[src/rtl/detector_decenas.sv]
// Splits a 4-bit binary value into a registered two-digit BCD pair:
// tens flag d and units digit u, with one cycle of latency.
module detector_decenas (
   input  logic       clk,
   input  logic       rst,
   input  logic [3:0] in,
   output logic       d,
   output logic [3:0] u
);

   logic       d_d, d_q;
   logic [3:0] u_d, u_q;

   // 0..15 spans at most one ten, so a single conditional subtract yields mod 10.
   always_comb begin
      d_d = (in >= 4'd10);
      u_d = in;
      if (d_d) begin
         u_d = in - 4'd10;
      end
   end

   always_ff @(posedge clk) begin
      if (rst) begin
         d_q <= 1'b0;
         u_q <= 4'd0;
      end else begin
         d_q <= d_d;
         u_q <= u_d;
      end
   end

   assign d = d_q;
   assign u = u_q;

endmodule

[config.mk]
export PLATFORM = asap7
export DESIGN_NAME = detector_decenas
export DESIGN_NICKNAME = d
export VERILOG_FILES = /design/src/rtl/detector_decenas.sv
export SDC_FILE = /design/constraint.sdc
export NUM_CORES = 1
export LEC_CHECK = 0
export BUFFER_PORTS_ARGS = -buffer_cell BUFx2_ASAP7_75t_R
export CAP_MARGIN = 20
export CORE_AREA = 1 1 5.1 5.3
export CORNER = WC
export CTS_CLUSTER_DIAMETER = 5
export DETAILED_ROUTE_END_ITERATION = 6
export DIE_AREA = 0 0 6.1 6.3
export GPL_ROUTABILITY_DRIVEN = 0
export PLACE_DENSITY = 0.36
export REMOVE_ABC_BUFFERS = 1
export SYNTH_ARGS = -nofsm -noshare
export SYNTH_HDL_FRONTEND = slang
export SYNTH_SLANG_ARGS = --single-unit
[constraint.sdc]
# times in ps, capacitances in fF
create_clock -name clk -period 250 [get_ports clk]
set_clock_uncertainty 15 [all_clocks]
set_input_delay 50 -clock clk [delete_from_list [all_inputs] [get_ports clk]]
set_output_delay 50 -clock clk [all_outputs]
set_load 10 [all_outputs]
Yosys cells after proc, flatten, opt, wreduce, memory -nomap -nowiden
Index checks and enable logic that the tools add are counted.
{ "op_classes": {"n_addsub": 1, "magnitude_cmp": 1, "mux": 1} }
{ "ops": {"columns": ["operator", "n"], "rows": [
  [">= comparator 4 bit, second input constant", 1],
  ["two-way mux 4 bit", 1],
  ["subtractor 4 bit, second input constant", 1]
]} }
{ "totals": {"reg_bits": 5, "inputBits": 6, "output_inout_bits": 5, "word_cells": 5} }

Depth between registers and ports, before layout
Gate-level depths: netlist of the first run.
{ "logic_depth": {"ltp_word": 2, "ltp_mapped": 3, "ltp_nobuf": 3} }

Worst setup path after synthesis of the first run
OpenSTA, ideal clock, no wires.
{ "synth_timing": {"kind": "flip-flop to output port", "start": "register d_q (netlist: d)", "end": "output d", "arrival_ps": 143.6, "required_ps": 185.0, "path_slack_ps": 41.4, "path_stages_with_launch": 2, "path_buffers": 0, "path_cell_list": "DFFHQNx1 INVx1"} }
{ "synth_rtl": {"columns": ["item", "line_no", "rtl"], "rows": [
  ["from (decl)", "11", "logic d_d, d_q;"],
  ["from (signal assigned)", "25", "d_q <= 1'b0;"],
  ["from (signal assigned)", "28", "d_q <= d_d;"],
  ["to (decl)", "7", "output logic d,"]
]} }
No word-level cell between the ends.

Worst setup path after layout of the first run
{ "layout_timing": {"start": "register d_q (netlist: d)", "end": "output d"} }
No word-level cell between the ends.

==> results_dict.tcl, run 1 <==
set metrics [dict create \
    crit_path_max_fanout 1 \
    synth.area.top_cells "DFFHQNx1, INVx1, BUFx6f, OA211x2, INVx2" \
    period_share_pct 98.5 \
    routed_wl_um 39 \
    leakage_nw 61.8 \
    power_density_nw_per_um2 10100 \
    die_y_um 6.30 \
    root_buffer "BUFx2" \
    synth_seq_area_share_pct 50.8 \
    avgSynthCellArea_um2 0.125 \
    hold_violations 0 \
    wl_m4_um 8 \
    final_cell_area_um2 4.84 \
    crit_required_ps 185 \
    synth_top_area_cell "DFFHQNx1" \
    min_path_type "in2reg" \
    wl_per_cell_um 0.600 \
    synth_area_um2 2.87 \
    wl_m3_um 13 \
    drtPass1Iterations 2 \
    tightest_slew_ps 31.6 \
    fp.coreArea_um2 16.4 \
    die_area_um2 38.4 \
    cts.sinks 5 \
    yosysUniqueCellTypes 10 \
    finalPower_mw 0.0489 \
    viasPerCell 2.91 \
    ys.warnings.count 1 \
    pre_cts_slack_ps 37.8 \
    cts_tree "built" \
    ys_top_cells_by_count "INVx1, DFFHQNx1, BUFx6f, INVx2, OA211x2" \
    rsz0062_at_grt "yes" \
    setup_viol 0 \
    synth_seq_cells 5 \
    path_clk_slew_ps 17 \
    cp.arrival_ps 181 \
    grt_max_degree 6 \
    dp.final_hpwl_um 36.7 \
    outcome "complete, no violations" \
    drt_iter0_drc 1 \
    critPathCaptureType "output pin" \
    syn_to_final_growth_pct 68.5 \
    whs_path_depth 2 \
    diodes 0 \
    start_util_pct 17.5 \
    hp-start "in[0]" \
    antenna_left 0 \
    fin_ws_ps 3.86 \
    grt_use_total_pct 1.50 \
    critical_path_class "reg2out" \
    place_area_um2 4.18 \
    peakVddDrop_mv 1.94 \
    wl_m2_um 14 \
    cts_inserted_buffers 3 \
    fin_crit_ps 246 \
    holdWs_ps 14.5 \
    h-tree-depth 1 \
    first_global_vias 195 \
    postSynthCellCount 23 \
    synthArstFlopShare_pct 0 \
    ys_dominant_reg_cell "DFFHQNx1" \
    hold_path_end "u[0]" \
    die_x_um 6.10 \
    seqCellArea_um2 1.46 \
    portBuffers 10 \
    multi_input_area_um2 0.700 \
    drive_gt1_share_pct 57.1 \
    fin_tns_setup_ps 0 \
    grt_pass1_wl_um 63 \
    drcViolationCount 0 \
    num-nets-final 42 \
    row_count 15 \
    maxCapViolCount 0 \
    max_freq_ghz 4.06 \
    via_count 189 \
    cts_buffer_depth 2 \
    grt-ovfl-total 0 \
    yosysMostFrequentCell "INVx1" \
    io_pins 11 \
    fill_cells 89 \
    relSlewSlack_pct 90.1 \
    cp-start-kind "flop" \
    drv_slew 0 \
    synth.top_cell.area_share_pct 50.8 \
]
## flip-flops by register name, summed over array words and instances (netlist names)
name	cells
u	4
d	1
## layer usage
layer / vias up / global-route usage, % / part of all wire [%]
M1: 90 / - / -
M2: 86 / 2.05 / 36
M3: 11 / 1.87 / 33
M4: 2 / 1.26 / 21
M5: 0 / 2.61 / 5.1
M6: 0 / 0 / 0
M7: - / 0 / 0
## layout by cell type (no fill, tap or decap)
cell and instances:
BUFx6f 5, AND2x2 1, DFFHQNx1 5, BUFx2 9, INVx2 2, OR2x2 1, INVx1 7, OR4x1 1
OA211x2 2, AND4x1 1, AND3x1 1
## worst max-delay path by stage
| stage | from | to | slack, ps | depth (start not counted) |
|---|---|---|---|---|
| final | d | d | 4 | 2 |
| after global routing | d | d | -5 | 2 |
| after detailed placement | rst | u[1] | 38 | 4 |
| after floorplan | d | d | 41 | 1 |
| after global placement | rst | u[1] | 39 | 4 |
| after CTS | d | d | 2 | 2 |
## metrics by stage
step                      util, %  instances
after floorplan                 -         21
after global placement       25.5         61
after detailed placement     25.5         61
after CTS                    29.5         65
after global routing         29.5         65
final                        29.5         65
## where the power goes
part	internal (mW)	leakage [nW]	switching (mW)
clock network	0.0124	3.77	0.00689
registers	0.0196	13.9	0.000229
logic	0.00403	44.1	0.00560
## cell type report
type	count	share of cell area (%)
clock buffers	4	6.02
flip-flops and latches	5	30.1
well taps	30	18.1
inverters	9	8.73
multi-input cells	7	14.5
repair buffers	10	22.6
## kinds of logic after synthesis
| kind of cell | share of synthesized area [%] |
|---|---|
| DFF | 50.8 |
| and+or+nand+nor | 16.2 |
| AOI/OAI and AO/OA | 8.12 |
| buffers and inverters | 24.9 |
## timing repair
action,in CTS,in global routing
resized for setup,15,0
hold buffers,0,0
setup endpoints to repair,5,3
setup buffers,0,0
## worst max-delay path: stages (launching register included)
cell,delay (ps)
DFFHQNx1,73
INVx1,21
BUFx6f,36
(Power assumes the default switching activity.)
==> run 2, diff against run 1 <==
--- a/config.mk
+++ b/config.mk
@@ -7,13 +7,16 @@
 export LEC_CHECK = 0
 export BUFFER_PORTS_ARGS = -buffer_cell BUFx2_ASAP7_75t_R
 export CAP_MARGIN = 20
+export CELL_PAD_IN_SITES_DETAIL_PLACEMENT = 1
+export CELL_PAD_IN_SITES_GLOBAL_PLACEMENT = 2
 export CORE_AREA = 1 1 5.1 5.3
 export CORNER = WC
 export CTS_CLUSTER_DIAMETER = 5
 export DETAILED_ROUTE_END_ITERATION = 6
 export DIE_AREA = 0 0 6.1 6.3
 export GPL_ROUTABILITY_DRIVEN = 0
-export PLACE_DENSITY = 0.36
+export PLACE_DENSITY = 0.53
+export RECOVER_POWER = 100
 export REMOVE_ABC_BUFFERS = 1
 export SYNTH_ARGS = -nofsm -noshare
 export SYNTH_HDL_FRONTEND = slang
==> constraint.sdc (replaced) <==
# times in ps, capacitances in fF
create_clock -name clk -period 250 [get_ports clk]
set_clock_uncertainty 15 [all_clocks]
set_input_delay 25 -clock clk [delete_from_list [all_inputs] [get_ports clk]]
set_output_delay 25 -clock clk [all_outputs]
set_load 10 [all_outputs]
==> run 2 against run 1 <==
Routed wire length grew 10%. Sequential share of layout area grew 1.0 points. Cell area shrank 3.3%. Non-clock buffer count grew 3. Sequential power is essentially flat. Die area is the same. Cell count grew 4.6%. Critical path depth is the same. Power shrank 2.0%. Count of clock-buffer cells in the layout is the same. Sequential cell count is the same. Fmax grew 3.7%. Critical endpoint is now u[3]. Largest power group unchanged.
==> results_dict.tcl, run 2 (synthesis gave the netlist of run 1 again) <==
set metrics [dict create \
    tightest_slew_ps 80.9 \
    peakVddDrop_mv 1.53 \
    max_freq_ghz 4.21 \
    instances_no_fill 68 \
    antenna_left 0 \
    num-nets-final 45 \
    routed_wl_um 43 \
    via_count 189 \
    drive_gt1_share_pct 57.9 \
    io_pins 11 \
    maxCapViolCount 0 \
    pre_cts_slack_ps 62.6 \
    setup_viol 0 \
    grt_use_total_pct 1.62 \
    cp-start-kind "flop" \
    relSlewSlack_pct 74.7 \
    grt-ovfl-total 0 \
    die_y_um 6.30 \
    cts_resized 0 \
    p_int_mw 0.0352 \
    final_common_cell "BUFx2" \
    outcome "complete, no violations" \
    rsz0062_at_grt "no" \
    fin_tns_setup_ps 0 \
    row_count 15 \
    hold_violations 0 \
    grt_max_degree 6 \
    critical_path_class "reg2out" \
    critPathCaptureType "output pin" \
    die_area_um2 38.4 \
    leakage_nw 48.9 \
    hold_buffers 3 \
    drcViolationCount 0 \
    crit_required_ps 210 \
    cp_top_family "buffers and inverters" \
    die_x_um 6.10 \
    start_util_pct 17.5 \
    cpPeakStageDelay_ps 72 \
    power_density_nw_per_um2 10200 \
    grt_pass1_wl_um 71 \
    fin_ws_ps 12.6 \
    drt_iter0_drc 6 \
    holdWs_ps 15.1 \
    drtPass1Iterations 2 \
    cts_tree "built" \
    swShare_pct 26.3 \
    cp.arrival_ps 197 \
    period_share_pct 94.9 \
    diodes 0 \
    cts_buffer_depth 2 \
    fp.coreArea_um2 16.4 \
    cts_inserted_buffers 3 \
    largest_reg_flops 4 \
    finalCoreUtilization_pct 28.5 \
    combPwrFrac_pct 18.0 \
    placed_cells 61 \
    final_cell_area_um2 4.68 \
    fin_crit_ps 237 \
    h-tree-depth 1 \
    place_area_um2 4.18 \
    viasPerCell 2.78 \
    root_buffer "BUFx2" \
    drv_slew 0 \
    cts_setup_buffers 0 \
    syn_to_final_growth_pct 63.0 \
    final_cell_mix "BUFx2, INVx1, DFFHQNx1" \
    min_path_type "in2reg" \
    slowest_stage "DFFHQNx1" \
    crit_path_max_fanout 1 \
    portBuffers 10 \
    path_clk_slew_ps 18 \
    first_global_vias 195 \
    p_seq_share_pct 41.5 \
    path_buf_inv 2 \
    wl_per_cell_um 0.632 \
    pwr-share-clk_pct 40.5 \
    cts.sinks 5 \
    switching_power_mw 0.0126 \
    finalPower_mw 0.0479 \
    worstPathCellList "INVx1 > BUFx2" \
]
## run 2: cell types whose count changed in the layout (fill, tap and decap cells not counted)
cell / change
BUFx2: +8
BUFx6f: -5
INVx1: +1
INVx2: -1
## run 2: layout make-up
class,count,area [um2]
timing repair buffer,13,0.948
clock buffer,4,0.292
tap,30,0.875
inverter,9,0.408
sequential,5,1.46
multi-input combinational,7,0.700
fill,108,11.7
## run 2: worst min-delay path: cells and delay by family
kind	cells	cell delay (ps)
buffers and inverters	2	48
and+or+nand+nor	1	27
## run 2: power by group through the flow
stage                     clock network (mW)  registers, mW  logic, mW
after floorplan                            0         0.0203    0.00559
after global placement                     0         0.0203    0.00822
after detailed placement                   0         0.0203    0.00830
after CTS                             0.0197         0.0198    0.00880
after global routing                  0.0202         0.0199    0.00897
final                                 0.0194         0.0199    0.00864
## run 2: final timing paths
kind,startpoint,to,slack (ps),cells after the start
min,in[0],u[0],15,3
max,u[3],u[3],13,2
## run 2: metal layers
| metal | vias to the layer above | track usage, % | routed length, um |
|---|---|---|---|
| M5 | 0 | 2.61 | 4 |
| M1 | 96 | - | - |
| M6 | 0 | 0 | 0 |
| M7 | - | 0 | 0 |
| M3 | 14 | 1.87 | 12 |
| M2 | 74 | 2.55 | 15 |
| M4 | 5 | 1.38 | 10 |
==> run 3, diff against run 2 <==
==> constraint.sdc (replaced) <==
# times in ps, capacitances in fF
create_clock -name clk -period 219 [get_ports clk]
set_clock_uncertainty 15 [all_clocks]
set_input_delay 21.9 -clock clk [delete_from_list [all_inputs] [get_ports clk]]
set_output_delay 21.9 -clock clk [all_outputs]
set_load 10 [all_outputs]
==> run 3 against run 2 <==
Global-route usage up 0.058 points. Sequential power up 14%. Routed wire length unchanged. Clock power up 14%. Worst setup slack worse by 11 ps. Cell area up 7.8%. Cell count unchanged. Combinational power up 33%. Critical path type unchanged. Largest power group unchanged.
==> results_dict.tcl, run 3 (synthesis gave the netlist of run 1 again) <==
set metrics [dict create \
    cts.sinks 5 \
    cpPeakStageDelay_ps 72 \
    critical_path_class "reg2out" \
    crit_path_max_fanout 1 \
    viasPerCell 3.00 \
    via_count 204 \
    drv_slew 0 \
    grt_use_total_pct 1.67 \
    root_buffer "BUFx2" \
    drive_gt1_share_pct 57.9 \
    grt_max_degree 6 \
    worstPathCellList "INVx1 > BUFx6f" \
    grt-ovfl-total 0 \
    finalCoreUtilization_pct 30.8 \
    fin_crit_ps 217 \
    dp.final_hpwl_um 38.1 \
    first_global_vias 226 \
    fp.coreArea_um2 16.4 \
    slowest_stage "DFFHQNx1" \
    die_area_um2 38.4 \
    multi_input_area_um2 0.700 \
    die_x_um 6.10 \
    drcViolationCount 0 \
    syn_to_final_growth_pct 75.7 \
    crit_required_ps 182 \
    critPathCaptureType "output pin" \
    power_density_nw_per_um2 11200 \
    fin_tns_setup_ps 0 \
    die_y_um 6.30 \
    hold_violations 0 \
    row_count 15 \
    diodes 0 \
    setup_viol 0 \
    antenna_left 0 \
    portBuffers 10 \
    peakVddDrop_mv 1.95 \
    rsz0062_at_grt "yes" \
    drtPass1Iterations 2 \
    min_path_type "in2reg" \
    path_clk_slew_ps 18 \
    routed_wl_um 43 \
    wl_m2_um 14 \
    leakage_nw 64.7 \
    largest_reg_flops 4 \
    cp-start-kind "flop" \
    maxCapViolCount 0 \
    cts_buffer_depth 2 \
    tightest_slew_ps 42.4 \
    drt_iter0_drc 2 \
    cts_tree "built" \
    max_freq_ghz 4.60 \
    cts_setup_buffers 0 \
    final_cell_mix "BUFx2, INVx1, DFFHQNx1, BUFx6f, OA211x2" \
    final_common_cell "BUFx2" \
    io_pins 11 \
    grt_pass1_wl_um 72 \
    seqCellArea_um2 1.46 \
    relSlewSlack_pct 86.7 \
    wl_m3_um 14 \
    wl_m4_um 9 \
    outcome "complete, no violations" \
    period_share_pct 99.2 \
    h-tree-depth 1 \
    place_area_um2 4.18 \
    num-nets-final 45 \
    start_util_pct 17.5 \
    wl_per_cell_um 0.632 \
    final_cell_area_um2 5.04 \
    fill_cells 106 \
    cts_inserted_buffers 3 \
    cp.arrival_ps 180 \
]
## run 3: stage by stage
stage,power [mW],cells,setup slack [ps],hold WS (ps)
detailed placement,0.0326,61,35.5,42.8
global route,0.0578,68,-6.61,10.7
finish,0.0563,68,1.71,12.3
CTS,0.0568,68,0.140,11.8
floorplan,0.0295,21,38.5,16.5
global placement,0.0326,61,35.4,42.5
## run 3: final timing paths
| path | from | end | slack [ps] | cells after the start |
|---|---|---|---|---|
| min | in[0] | u[0] | 12 | 3 |
| max | u[0] | u[0] | 2 | 2 |
## run 3: power breakdown
group          internal [mW]  total [mW]  switching (mW)
clock network         0.0142      0.0221         0.00788
logic                0.00502      0.0115         0.00648
registers             0.0224      0.0227        0.000254
## run 3: routing by layer
metal	up-vias	share of wire, %	GRT usage (%)
M2	88	33	1.74
M4	4	21	1.38
M3	16	33	2.60
M6	0	0	0
M5	0	12	2.83
M1	96	-	-
M7	-	0	0
## run 3: area by class of cell
type	count	share of cell area, %
flip-flops and latches	5	28.9
repair buffers	13	26.0
well taps	30	17.3
multi-input cells	7	13.9
inverters	9	8.09
clock buffers	4	5.78
## run 3: timing repair
action	4_1_cts	5_1_grt
hold endpoints to repair	2	0
setup endpoints to repair	5	5
hold buffers	3	0
gates resized for setup	15	0
## run 3: critical path, delay by kind of cell (launching register included)
| kind | cells | cell delay, ps |
|---|---|---|
| flip-flops | 1 | 72 |
| buffers and inverters | 2 | 57 |
